--- src/rtl/dmem_pkg.sv ---
// Shared types and default sizes for the data-memory arbiter.
package dmem_pkg;

    localparam int ADDR_W_DEF = 32;
    localparam int DATA_W_DEF = 32;
    localparam int DEPTH_DEF  = 256;

    typedef enum logic [1:0] {
        IDLE    = 2'd0,
        ACCESS  = 2'd1,
        RESPOND = 2'd2
    } state_e;

    typedef logic port_id_t;

endpackage

--- src/rtl/dmem_rr_arb.sv ---
// Two-way grant: round-robin (FIXED_PRI = 0) or port 0 always first (FIXED_PRI = 1).
// lastGrant only moves when the grant is actually taken (hs).
module dmem_rr_arb
    import dmem_pkg::*;
#(
    parameter int FIXED_PRI = 0
) (
    input  logic     clk,
    input  logic     rst_n,
    input  logic     req0_valid,
    input  logic     req1_valid,
    input  logic     hs,
    output logic     gnt_valid,
    output port_id_t gnt_id
);

    port_id_t last_grant_q;
    port_id_t last_grant_d;

    // Grant selection and lastGrant update on handshake
    always_comb begin
        gnt_valid    = req0_valid | req1_valid;
        gnt_id       = 1'b0;
        if (req0_valid && req1_valid) begin
            if (FIXED_PRI != 0) begin
                gnt_id = 1'b0;
            end else begin
                gnt_id = ~last_grant_q;
            end
        end else if (req1_valid) begin
            gnt_id = 1'b1;
        end
        last_grant_d = hs ? gnt_id : last_grant_q;
    end

    // lastGrant resets to 1 so port 0 wins the first contested cycle
    always_ff @(posedge clk or negedge rst_n) begin
        if (!rst_n) begin
            last_grant_q <= 1'b1;
        end else begin
            last_grant_q <= last_grant_d;
        end
    end

endmodule

--- src/rtl/dmem_arbiter.sv ---
// Arbiter sharing one single-ported data memory between the CPU MEM stage
// (port 0) and the debug/DMA loader (port 1). One transaction in flight.
// Optional macro DMEM_ARB_BOUNDS_CHECK_EN: out-of-range addresses skip the
// memory and respond with rdata 0 plus an rsp*Err pulse.
//
// state   | meaning
// --------+-----------------------------------------------------------
// IDLE    | arbitrate, grant ready to one port, latch request on handshake
// ACCESS  | drive memory for one cycle from the latched request
// RESPOND | pulse rspValid to the owning port with read data / store ack
module dmem_arbiter
    import dmem_pkg::*;
#(
    parameter int ADDR_W    = ADDR_W_DEF,
    parameter int DATA_W    = DATA_W_DEF,
    parameter int DEPTH     = DEPTH_DEF,
    parameter int FIXED_PRI = 0
) (
    input  logic              clk,
    input  logic              rst_n,
    input  logic              req0Valid,
    output logic              req0Ready,
    input  logic              req0Write,
    input  logic [ADDR_W-1:0] req0Addr,
    input  logic [DATA_W-1:0] req0Wdata,
    input  logic              req1Valid,
    output logic              req1Ready,
    input  logic              req1Write,
    input  logic [ADDR_W-1:0] req1Addr,
    input  logic [DATA_W-1:0] req1Wdata,
    output logic              rsp0Valid,
    output logic [DATA_W-1:0] rsp0Rdata,
    output logic              rsp1Valid,
    output logic [DATA_W-1:0] rsp1Rdata,
`ifdef DMEM_ARB_BOUNDS_CHECK_EN
    output logic              rsp0Err,
    output logic              rsp1Err,
`endif
    output logic              memEn,
    output logic              memWe,
    output logic [ADDR_W-1:0] memAddr,
    output logic [DATA_W-1:0] memWdata,
    input  logic [DATA_W-1:0] memRdata
);

    state_e            state_q, state_d;
    logic              we_q, we_d;
    logic [ADDR_W-1:0] addr_q, addr_d;
    logic [DATA_W-1:0] wdata_q, wdata_d;
    port_id_t          owner_q, owner_d;

    logic              gnt_valid;
    port_id_t          gnt_id;
    logic              hs;
    logic              addr_err;
    logic              mem_go;
    logic              rsp_go;
    logic [DATA_W-1:0] rsp_data;

    assign hs = (state_q == IDLE) && gnt_valid;

    dmem_rr_arb #(
        .FIXED_PRI (FIXED_PRI)
    ) u_arb (
        .clk        (clk),
        .rst_n      (rst_n),
        .req0_valid (req0Valid),
        .req1_valid (req1Valid),
        .hs         (hs),
        .gnt_valid  (gnt_valid),
        .gnt_id     (gnt_id)
    );

`ifdef DMEM_ARB_BOUNDS_CHECK_EN
    assign addr_err = (addr_q >= ADDR_W'(DEPTH));
`else
    // Without the range check DEPTH has no effect on the datapath.
    logic depth_unused;
    assign depth_unused = (DEPTH > 0);
    assign addr_err     = 1'b0;
`endif

    // Next-state logic and request capture on handshake
    always_comb begin
        state_d = state_q;
        we_d    = we_q;
        addr_d  = addr_q;
        wdata_d = wdata_q;
        owner_d = owner_q;
        case (state_q)
            IDLE: begin
                if (hs) begin
                    state_d = ACCESS;
                    owner_d = gnt_id;
                    if (gnt_id == 1'b1) begin
                        we_d    = req1Write;
                        addr_d  = req1Addr;
                        wdata_d = req1Wdata;
                    end else begin
                        we_d    = req0Write;
                        addr_d  = req0Addr;
                        wdata_d = req0Wdata;
                    end
                end
            end
            ACCESS:  state_d = RESPOND;
            RESPOND: state_d = IDLE;
            default: state_d = IDLE;
        endcase
    end

    // Handshake, memory strobes and response outputs, all zero outside their state
    always_comb begin
        req0Ready = hs && (gnt_id == 1'b0);
        req1Ready = hs && (gnt_id == 1'b1);

        mem_go   = (state_q == ACCESS) && !addr_err;
        memEn    = mem_go;
        memWe    = mem_go && we_q;
        memAddr  = mem_go ? addr_q  : '0;
        memWdata = mem_go ? wdata_q : '0;

        rsp_go    = (state_q == RESPOND);
        rsp_data  = (we_q || addr_err) ? '0 : memRdata;
        rsp0Valid = rsp_go && (owner_q == 1'b0);
        rsp1Valid = rsp_go && (owner_q == 1'b1);
        rsp0Rdata = rsp0Valid ? rsp_data : '0;
        rsp1Rdata = rsp1Valid ? rsp_data : '0;
`ifdef DMEM_ARB_BOUNDS_CHECK_EN
        rsp0Err   = rsp0Valid && addr_err;
        rsp1Err   = rsp1Valid && addr_err;
`endif
    end

    // State and latched request registers; reset drops any in-flight transaction
    always_ff @(posedge clk or negedge rst_n) begin
        if (!rst_n) begin
            state_q <= IDLE;
            we_q    <= 1'b0;
            addr_q  <= '0;
            wdata_q <= '0;
            owner_q <= 1'b0;
        end else begin
            state_q <= state_d;
            we_q    <= we_d;
            addr_q  <= addr_d;
            wdata_q <= wdata_d;
            owner_q <= owner_d;
        end
    end

endmodule

--- config.mk ---
export PLATFORM = ihp-sg13g2
export DESIGN_NAME = dmem_arbiter
export DESIGN_NICKNAME = d
export VERILOG_FILES = /design/src/rtl/dmem_pkg.sv /design/src/rtl/dmem_rr_arb.sv /design/src/rtl/dmem_arbiter.sv
export SDC_FILE = /design/constraint.sdc
export NUM_CORES = 1
export LEC_CHECK = 0
export BUFFER_PORTS_ARGS = -buffer_cell sg13g2_buf_2
export CAP_MARGIN = 20
export CORE_UTILIZATION = 35
export CTS_CLUSTER_SIZE = 7
export DETAILED_ROUTE_END_ITERATION = 7
export PLACE_DENSITY = 0.74
export SLEW_MARGIN = 10
export SYNTH_ARGS = -nofsm -noshare
export SYNTH_HDL_FRONTEND = slang
export SYNTH_SLANG_ARGS = --single-unit
--- constraint.sdc ---
create_clock -name clk -period 1.7 [get_ports clk]
set_input_delay 0.255 -clock clk [delete_from_list [all_inputs] [get_ports clk]]
set_output_delay 0.255 -clock clk [all_outputs]
set_load 0.03 [all_outputs]
After elaboration in Yosys (flattened, before gate mapping). Cells that the tools add are included.

Equality and inequality tests: 3. Reductions and logical operators: 9. Multiplexer cells: 12. Bitwise gates (word level): 4.

Operators with widths (number): 2-to-1 mux 32 bit (7); logical AND 1 bit (7); one-hot mux 2 bit (2 select lines) (1); 2-to-1 mux 1 bit (3); NOT 1 bit (3); equality test 2 x 1 -> 1 bit (second input constant) (1); equality test 2 bit (second input constant) (1); zero test 2 bit (1); 2-to-1 mux 2 bit (1); != test 2 bit (second input constant) (1); AND reduction 2 bit (1); bitwise OR 1 bit (1).

Flip-flop bits (word level): 69.

Depth between registers and ports, before layout. Gate-level depths: netlist (run 1).

Depth in word-level cells: 4. Mapped depth: 7. Depth with buffers taken out: 3.

Modules after synthesis. Synthesis (run 1) repeated with hierarchy kept, for this count alone.

Cells, all modules: 413. Area, all modules: 7958.0 um^2.

Modules (own cells, without submodules): dmem_arbiter (times used 1, cells each 406, area an instance 7856.4 um^2); dmem_rr_arb (times used 1, cells each 7, area an instance 101.6 um^2).

Worst setup path before layout (run 1). Ideal clock, no wire load.

Path kind: reg2out. Start: register state_q[1]. End: output port rsp0Rdata[10]. Data arrival time: 0.797 ns. Cell stages (with the launch flop): 6. Buffers on the path: 2. Path slack: 0.648 ns. Cells stage by stage: dfrbpq_1 > nor2b_2 > nand2b_1 > buf_2 > buf_4 > nor2_1.

Word-level cells in the longest chain between the ends: 3.

RTL lines: start, declared (RTL line dmem_arbiter.sv:46) `state_e state_q, state_d;`; start signal, assigned (RTL line dmem_arbiter.sv:144) `state_q <= state_d;`; equality test 2 bit (RTL line dmem_arbiter.sv:123) `rsp_go = (state_q == RESPOND);`; logical AND 1 bit (RTL line dmem_arbiter.sv:125) `rsp0Valid = rsp_go && (owner_q == 1'b0);`; 2-to-1 mux 32 bit (RTL line dmem_arbiter.sv:127) `rsp0Rdata = rsp0Valid ? rsp_data : '0;`; end, declared (RTL line dmem_arbiter.sv:32) `output logic [DATA_W-1:0] rsp0Rdata,`.

No other way between the ends.

Worst setup path after layout (run 1).
Start: register state_q[0]. End: output port memWdata[25].

Word-level cells in the longest chain between the ends: 2.

RTL lines: equality test 2 x 1 -> 1 bit (RTL line dmem_arbiter.sv:117) `mem_go = (state_q == ACCESS) && !addr_err;`; 2-to-1 mux 32 bit (RTL line dmem_arbiter.sv:121) `memWdata = mem_go ? wdata_q : '0;`; end, declared (RTL line dmem_arbiter.sv:42) `output logic [DATA_W-1:0] memWdata,`.

No other way between the ends.

==> metrics.txt, run 1 <==
area occupied by registers 0.00338 mm²; Metal4 wire length 559 µm; Post-Layout Cell Count 974; Hold Vio Cnt, Final 0; Fillers 1,584; Max-slew headroom 88.4%; reg2reg end addr_q[12]; gr usage total under 10%; register area share after synthesis 37.3%; area delta synth->final 33.7%; CTS buffer count 17; Antenna Cells 0; fin area approximately 0.012 mm²; # setup viols final 0; VDD IR max just over 0.009 V; Simple-Gate Fraction of Synth Area 38.7%; clk_skew 0.00654 ns; Max Slew Vio Count 0; Avg Inst Size Synth 15.4 µm²; Worst path most repeated cell buf_2; Multi-input gate area 0.00412 mm²; CTS tree done; via density per instance 5.77; Post-CTS Hold Buffers 0; Metal3 wire len 14.1 mm; worst-skew pair later-pin latency 0.29 ns; CP Launch Type flip-flop; Final WS setup between 0.1 and 0.15 ns; Hold Crit Class primary input to flip-flop; worst-margin pin slew slightly below 0.3 ns; DR pass1 iterations 5; Syn Nets 755; port bufs 299; Critical path destination memWdata[25]; status finished, violations left; Clock power frac about a fifth; Arrival @ worst endpoint roughly 1.3 ns; DP Area 0.0113 mm²; first-pass GRT wire length 41.9 mm; Starting Density 35.6%; initial antenna violation count 0; clock root cell buf_8; min Tclk post-route around 1.6 ns; failing checks fanout limit; DP HPWL 23.9 mm; synthesized netlist cell count between 500 and 600; mux share of post-synthesis cell area 0%; Reg power frac 37.8%; worst r2r src state_q[0]; r2r setup slk 0.44 ns; P_sw 3270 µW; number of H-tree levels 4; Worst Path Max Fanout 8; Clock Path Buffers 2; WP depth 5; Antenna Nets Post-Route 0; RSZ-0062 raised after global routing false; max_cap viols 0; DIE AREA 0.0384 mm²; Crit. End Element primary output; CP bufs+invs 3; WS Path Type flip-flop to primary output; Crit path largest cell delay about 0.23 ns; required time of the critical path 1.44 ns; fmax 638 MHz; DR iter-0 viols around 270; Crit-path slowest cell dfrbpq_1; delay-heaviest family, CP buffers and inverters; # rows 42; core outline area 0.0255 mm²; CP startpoint state_q[0]; Yosys warning count 1; post_cts resized 0; largest net degree at the start of global routing 17; final WL 28.2 mm; main combinational cell family by area after synthesis simple AND/OR/NAND/NOR gates; # nets final between 1,000 and 1,500; P_leak 0.911 µW; proportion of layout cells with a drive suffix above 1 between 30% and 40%; Vias 5,622; setup_tns 0 ns; worst path cell trace nor2b_2 > buf_2 > buf_1 > and2_1 > buf_2; Die Height slightly below 200 µm; synthesized area 0.00906 mm²; Pwr Density 784 mW/mm²; Sw Ratio 34.4%; post-synthesis compound-gate area fraction just under 7%; number of I/O pins 300; DRC violations left 0; synthesis-stage register bit count 69; Post-CTS Setup Bufs 0; placed cells 946; drt wl/cell 29.0 µm; grt total ovfl 0; Worst-path clk slew 0.03 ns; Sink Count 69; fin crit share between 90% and 100%; Register-to-Register Path Depth 6; GPL Wtd Cong approximately 0.6; post-synthesis xor/xnor area fraction 0%; Combinational Power Share 41.0%; Int Pwr approximately 6200 µW; wire length on Metal2 13.6 mm; vias in the first global route 5,809; pre-CTS setup slack just under 0.4 ns; Die Wd 196 µm; pins over their fanout limit 1; Netlist cell types 21; Tap Cells 0
-- tightest hold or removal path, delay by kind of cell --
family | cells | cell delay (ns)
buffers and inverters | 1 | 0.06
AND/OR/NAND/NOR | 2 | 0.08
-- metrics by stage --
stage	utilization, %	hold slack, ns	total power [µW]
after floorplan	-	0.283	6870
after global placement	44.4	0.298	7430
after detailed placement	44.4	0.307	7490
after CTS	47.6	0.124	9540
after global routing	47.6	0.133	10000
final	47.6	0.144	9490
-- logic make-up after synthesis --
kind of cell,after synthesis
DFF,69
and+or+nand+nor,371
buffers and inverters,81
AOI/OAI and AO/OA,68
-- state kept, by name (all words and copies together) (netlist names) --
signal	count
addr_q	32
wdata_q	32
state_q	2
owner_q	1
u_arb.last_grant_q	1
we_q	1
-- layout by cell type (no fill, tap or decap), drive strengths merged, types with 3 or more instances in the layout --
cell type / count
buf: 453
nand4: 130
dfrbpq: 69
o21ai: 68
nor2: 68
and2: 65
nand3: 65
nand2b: 35
inv: 13
nor2b: 3
nand2: 3
-- routing by layer --
layer / share of wire (%) / vias to the layer above / GRT usage [%]
Metal1: - / 2934 / -
Metal2: 48 / 2581 / 22.1
Metal3: 50 / 107 / 16.6
Metal4: 2.0 / 0 / 0
Metal5: 0 / - / 0
-- Yosys cell counts, drive strengths merged --
cell type,count,area (µm²)
and2,65,590
or2,1,9.07
nor2,68,501
buf,79,1540
nand2b,35,323
and3,1,12.7
inv,2,10.9
nand3,65,590
nand2,3,29.0
dfrbpq,69,3380
o21ai,68,617
nand4,130,1420
nor2b,3,34.5
-- final cells by class --
type	count	share of cell area (%)
clock buffer	17	6.19
clock inverter	11	0.495
inverter	2	0.0899
multi-input combinational	439	34.0
sequential	69	27.9
timing repair buffer	436	31.3
-- worst min-delay path by stage --
stage	start	endpoint	slack, ns	depth (start not counted)
after floorplan	state_q[1]	state_q[1]	0.28	1
after global placement	state_q[1]	state_q[1]	0.30	1
after detailed placement	state_q[1]	state_q[1]	0.31	1
after CTS	req1Wdata[23]	wdata_q[23]	0.12	3
after global routing	req1Addr[2]	addr_q[2]	0.13	3
final	req1Wdata[23]	wdata_q[23]	0.14	3
-- power by group through the flow --
stage	Sequential, µW	Clock (µW)	Combinational (µW)
floorplan	3480	0	3400
global route	3640	2120	4250
finish	3590	2010	3890
CTS	3590	2050	3900
detailed placement	3610	0	3880
global placement	3610	0	3820
(Power assumes the default switching activity.)
==> inputs of run 2 (changes only) <==
Clock period 1.7 ns to 1.6 ns, I/O delays scaled along.
==> metrics.txt, run 2 (synthesis results as in run 1) <==
area delta synth->final 34.7%; VDD IR max 0.0104 V (+14%); # setup viols final 0 (unchanged); CP Launch Type flip-flop; vias in the first global route 5,953 (+2.5%); Die Height 196 µm (unchanged); initial antenna violation count 0 (unchanged); required time of the critical path 1.36 ns (-0.08 ns); max_cap viols 0 (unchanged); clock root cell buf_8; via density per instance 5.84 (+1.2%); gr usage total 9.54% (about the same); worst-skew pair later-pin latency 0.29 ns (about the same); Starting Density 35.6% (unchanged); Metal3 wire len 14.0 mm (-0.21%); Post-CTS Hold Buffers 0 (unchanged); Tap Cells 0 (unchanged); RSZ-0062 raised after global routing false; Crit. End Element primary output; Arrival @ worst endpoint 1.26 ns (-0.05 ns); fin crit share 93.9%; number of I/O pins 300 (unchanged); Pwr Density 835 mW/mm² (+6.5%); most frequent cells in the layout buf_2, nand4_1, buf_1; number of H-tree levels 4 (unchanged); wire length on Metal2 13.8 mm (+1.6%); Crit path largest cell delay 0.23 ns (about the same); Int Pwr 6690 µW (+7.5%); Hold Crit Class primary input to flip-flop; Multi-input gate area 0.00412 mm² (unchanged); Combinational Power Share 41.7% (+0.7 points); final WL 28.4 mm (+0.67%); Worst path most repeated cell buf_1; clk_skew 0.00174 ns (-0.00480 ns); grt total ovfl 0 (unchanged); # nets final 1,136 (+0.44%); core outline area 0.0255 mm² (unchanged); Clock Path Buffers 2 (unchanged); Final Util 47.9% (+0.35 points); proportion of layout cells with a drive suffix above 1 35.8% (+0.84 points); WS Path Type flip-flop to primary output; Fillers 1,592 (+0.51%); Max Slew Vio Count 0 (unchanged); pins over their fanout limit 1 (unchanged); area occupied by registers 0.00338 mm² (unchanged); Clock power frac 21.0% (-0.2 points); CTS buffer count 17 (unchanged); Die Wd 196 µm (unchanged); status finished, violations left; Metal4 wire length 547 µm (-2.1%); Hold Vio Cnt, Final 0 (unchanged); Worst-path clk slew 0.03 ns (about the same); setup_tns 0 ns (unchanged); DR pass1 iterations 4 (-1); CTS tree done; largest net degree at the start of global routing 17 (unchanged); worst-margin pin slew 0.355 ns (+0.0649 ns); commonest non-fill, non-tap cell in the layout buf_2; Worst Path Max Fanout 8 (unchanged); DP HPWL 23.8 mm (-0.69%); Vias 5,718 (+1.7%); drt wl/cell 29.0 µm (+0.15%); failing checks fanout limit; min Tclk post-route between 1.5 and 2 ns; first-pass GRT wire length 41.8 mm (about the same); Reg power frac 37.3% (-0.5 points); Antenna Cells 0 (unchanged); Crit-path slowest cell dfrbpq_1; port bufs 299 (unchanged); P_leak 0.905 µW (-0.68%); Sink Count 69 (unchanged); Max-slew headroom 85.8% (-2.6 points); DIE AREA 0.0384 mm² (unchanged); P_sw 3490 µW (+6.9%); worst path cell trace nor2b_2 > nand2_2 > buf_1 > buf_1 > nor2_1 > buf_2; # rows 42 (unchanged); fmax around 670 MHz; DRC violations left 0 (unchanged); Antenna Nets Post-Route 0 (unchanged); Sw Ratio 34.3% (-0.12 points); r2r setup slk 0.29 ns (-0.15 ns); Regs by FF count addr_q x32, wdata_q x32, state_q x2; DR iter-0 viols 310 (+14%); GPL Wtd Cong 0.617 (about the same)
==> run 2: layout make-up <==
cell class	count	area share, %
clock buffer	17	6.14
clock inverter	11	0.491
inverter	2	0.0893
multi-input combinational	439	33.8
sequential	69	27.7
timing repair buffer	441	31.8
==> run 2: path summary, 6_finish.rpt <==
check | start | end | cells past startpoint
hold reg to reg | state_q[1] | state_q[1] | 1
hold / removal | req1Addr[5] | addr_q[5] | 3
min in group asynchronous | rst_n | wdata_q[2] | 1
max in group asynchronous | rst_n | addr_q[12] | 3
setup / recovery | state_q[1] | rsp1Rdata[19] | 6
setup reg to reg | state_q[0] | wdata_q[25] | 6
==> run 2: layer usage <==
layer,track usage [%],vias to the layer above,part of all wire [%]
Metal2,21.8,2643,49
Metal1,-,2945,-
Metal5,0,-,0.021
Metal3,16.8,126,49
Metal4,0,4,1.9
==> run 2: worst max-delay path: cells and delay by family (launching register included) <==
family | cells | cell delay [ns]
buffers and inverters | 3 | 0.44
AND/OR/NAND/NOR | 3 | 0.31
flip-flops | 1 | 0.23
==> run 2: power groups by stage <==
stage	combinational [µW]	sequential [µW]	clock [µW]
after floorplan	3610	3700	0
after global placement	4120	3810	0
after detailed placement	4170	3820	0
after CTS	4230	3800	2170
after global routing	4630	3850	2240
final	4250	3790	2140
==> run 2: repair_timing <==
action                     4_1_cts  5_1_grt
resized for setup                0        6
setup endpoints to repair       21       27
setup buffers                    2        0
==> run 2: through the flow <==
stage | total power [µW] | std cells | setup slack [ns] | instance area (µm²) | hold WS [ns]
3_5_place_dp | 7990 | 949 | 0.253 | 11300 | 0.304
2_1_floorplan | 7300 | 589 | 0.563 | 9060 | 0.283
5_1_grt | 10700 | 979 | 0.00143 | 12200 | 0.118
4_1_cts | 10200 | 979 | 0.0421 | 12200 | 0.119
6_report | 10200 | 979 | 0.0979 | 12200 | 0.136
3_3_place_gp | 7930 | 946 | 0.307 | 11300 | 0.293
==> inputs of run 3 (changes only) <==
Settings changed: CORE_MARGIN set to 17, CTS_CLUSTER_SIZE 7 to 6, REMOVE_ABC_BUFFERS set to 1.
==> metrics.txt, run 3 (synthesis results as in run 1) <==
Tap Cells 0 (unchanged); Worst-path clk slew 0.03 ns (about the same); Worst Path Max Fanout 8 (unchanged); Register-to-Register Path Depth 5 (-1); Hold Crit Class primary input to flip-flop; DP HPWL 23.4 mm (-1.7%); Max-slew headroom 85.3% (-0.58 points); initial antenna violation count 0 (unchanged); Reg power frac 37.2% (about the same); CP Launch Type flip-flop; DRC violations left 0 (unchanged); proportion of layout cells with a drive suffix above 1 36.8% (+1.1 points); Die Wd 195 µm (-0.51%); Final Util 48.1% (+0.16 points); RSZ-0062 raised after global routing false; Combinational Power Share 41.8% (about the same); DR pass1 iterations 5 (+1); # rows 42 (unchanged); Sink Count 69 (unchanged); worst path cell trace nor2b_2 > buf_2 > buf_1 > and2_1 > buf_2; Crit path largest cell delay 0.23 ns (about the same); # nets final 1,135 (-0.088%); area delta synth->final 35.1%; Arrival @ worst endpoint 1.24 ns (-0.02 ns); via density per instance 5.73 (-1.9%); vias in the first global route 5,888 (-1.1%); Antenna Nets Post-Route 0 (unchanged); min Tclk post-route 1.48 ns (-0.0259 ns); fin area 0.0122 mm² (+0.33%); most frequent cells in the layout buf_2, nand4_1, buf_1; Int Pwr 6740 µW (+0.78%); required time of the critical path 1.36 ns (about the same); # setup viols final 0 (unchanged); P_sw 3490 µW (-0.24%); Worst path most repeated cell buf_2; drt wl/cell 28.1 µm (-2.9%); first-pass GRT wire length 41.5 mm (-0.88%); Starting Density 35.6% (unchanged); worst-skew pair later-pin latency 0.29 ns (about the same); Crit. End Element primary output; number of H-tree levels 4 (unchanged); clock root cell buf_8; max_cap viols 0 (unchanged); Max Slew Vio Count 0 (unchanged); WS Path Type flip-flop to primary output; commonest non-fill, non-tap cell in the layout buf_2; grt total ovfl 0 (unchanged); worst hold path depth 3 (unchanged); status finished, violations left; pins over their fanout limit 1 (unchanged); hold slack 0.135 ns (-0.00191 ns); Die Height 195 µm (-0.51%); DP Area 0.0114 mm² (+0.48%); VDD IR max 0.00856 V (-18%); core outline area 0.0255 mm² (unchanged); Crit-path slowest cell dfrbpq_1; setup_tns 0 ns (unchanged); final WL 27.5 mm (-3.0%); number of I/O pins 300 (unchanged); Hold Vio Cnt, Final 0 (unchanged); worst-margin pin slew 0.369 ns (+0.0145 ns); P_leak 0.908 µW (+0.30%); Clock power frac 20.9% (about the same); DR iter-0 viols 231 (-25%); Clock Path Buffers 2 (unchanged); gr usage total 9.43% (-0.12 points); Antenna Cells 0 (unchanged); CTS tree done; Fillers 1,569 (-1.4%); fin crit share 92.3% (-1.6 points); Pwr Density 836 mW/mm² (+0.11%); DIE AREA 0.0380 mm² (-1.0%); fmax 677 MHz (+1.8%); failing checks fanout limit; GPL Wtd Cong 0.628 (+1.8%); Sw Ratio 34.1% (-0.23 points); clk_skew 0.00133 ns (-0.000416 ns); Vias 5,606 (-2.0%); Regs by FF count addr_q x32, wdata_q x32, state_q x2; port bufs 299 (unchanged); largest net degree at the start of global routing 17 (unchanged); CTS buffer count 17 (unchanged)
[run 3: path summary, 6_finish.rpt]
check / start / endpoint / slack [ns]
max in group asynchronous: rst_n / wdata_q[27] / 0.96
setup reg to reg: state_q[0] / wdata_q[15] / 0.38
hold reg to reg: owner_q / owner_q / 0.31
min in group asynchronous: rst_n / addr_q[14] / 0.18
setup / recovery: state_q[0] / memAddr[3] / 0.12
hold / removal: req1Addr[26] / addr_q[26] / 0.13
[run 3: stage by stage]
step	instances	setup slack, ns	power (µW)
floorplan	510	-0.531	6110
global placement	946	0.385	8010
detailed placement	947	0.361	8070
CTS	975	0.0401	10200
global route	978	0.0278	10800
finish	978	0.124	10200
[run 3: power by group through the flow]
stage / registers (µW) / clock network, µW / logic (µW)
after floorplan: 3720 / 0 / 2380
after global placement: 3820 / 0 / 4190
after detailed placement: 3820 / 0 / 4250
after CTS: 3810 / 2180 / 4260
after global routing: 3870 / 2250 / 4670
final: 3810 / 2140 / 4280
[run 3: what timing repair did]
item                                    in CTS  in global routing
setup buffers                                0                  3
endpoints found under the setup margin       0                 32
hold buffers                                 0                  0
resized for setup                            0                  1
[run 3: final cells by class]
| class | count | area, µm² | area share [%] |
|---|---|---|---|
| flip-flops and latches | 69 | 3380 | 27.6 |
| clock buffers | 17 | 749 | 6.12 |
| clock inverters | 11 | 59.9 | 0.489 |
| repair buffers | 440 | 3910 | 31.9 |
| multi-input cells | 439 | 4130 | 33.7 |
| inverters | 2 | 10.9 | 0.0890 |
[run 3: critical path: cells and delay by family (launching register included)]
kind          cells  cell delay (ns)
simple gates      2             0.33
buf+inv           3             0.38
flops             1             0.23
[run 3: metal layers]
layer   track usage (%)  routed length [µm]
Metal3             16.7               13700
Metal5                0                   0
Metal2             21.5               13300
Metal4                0                 509
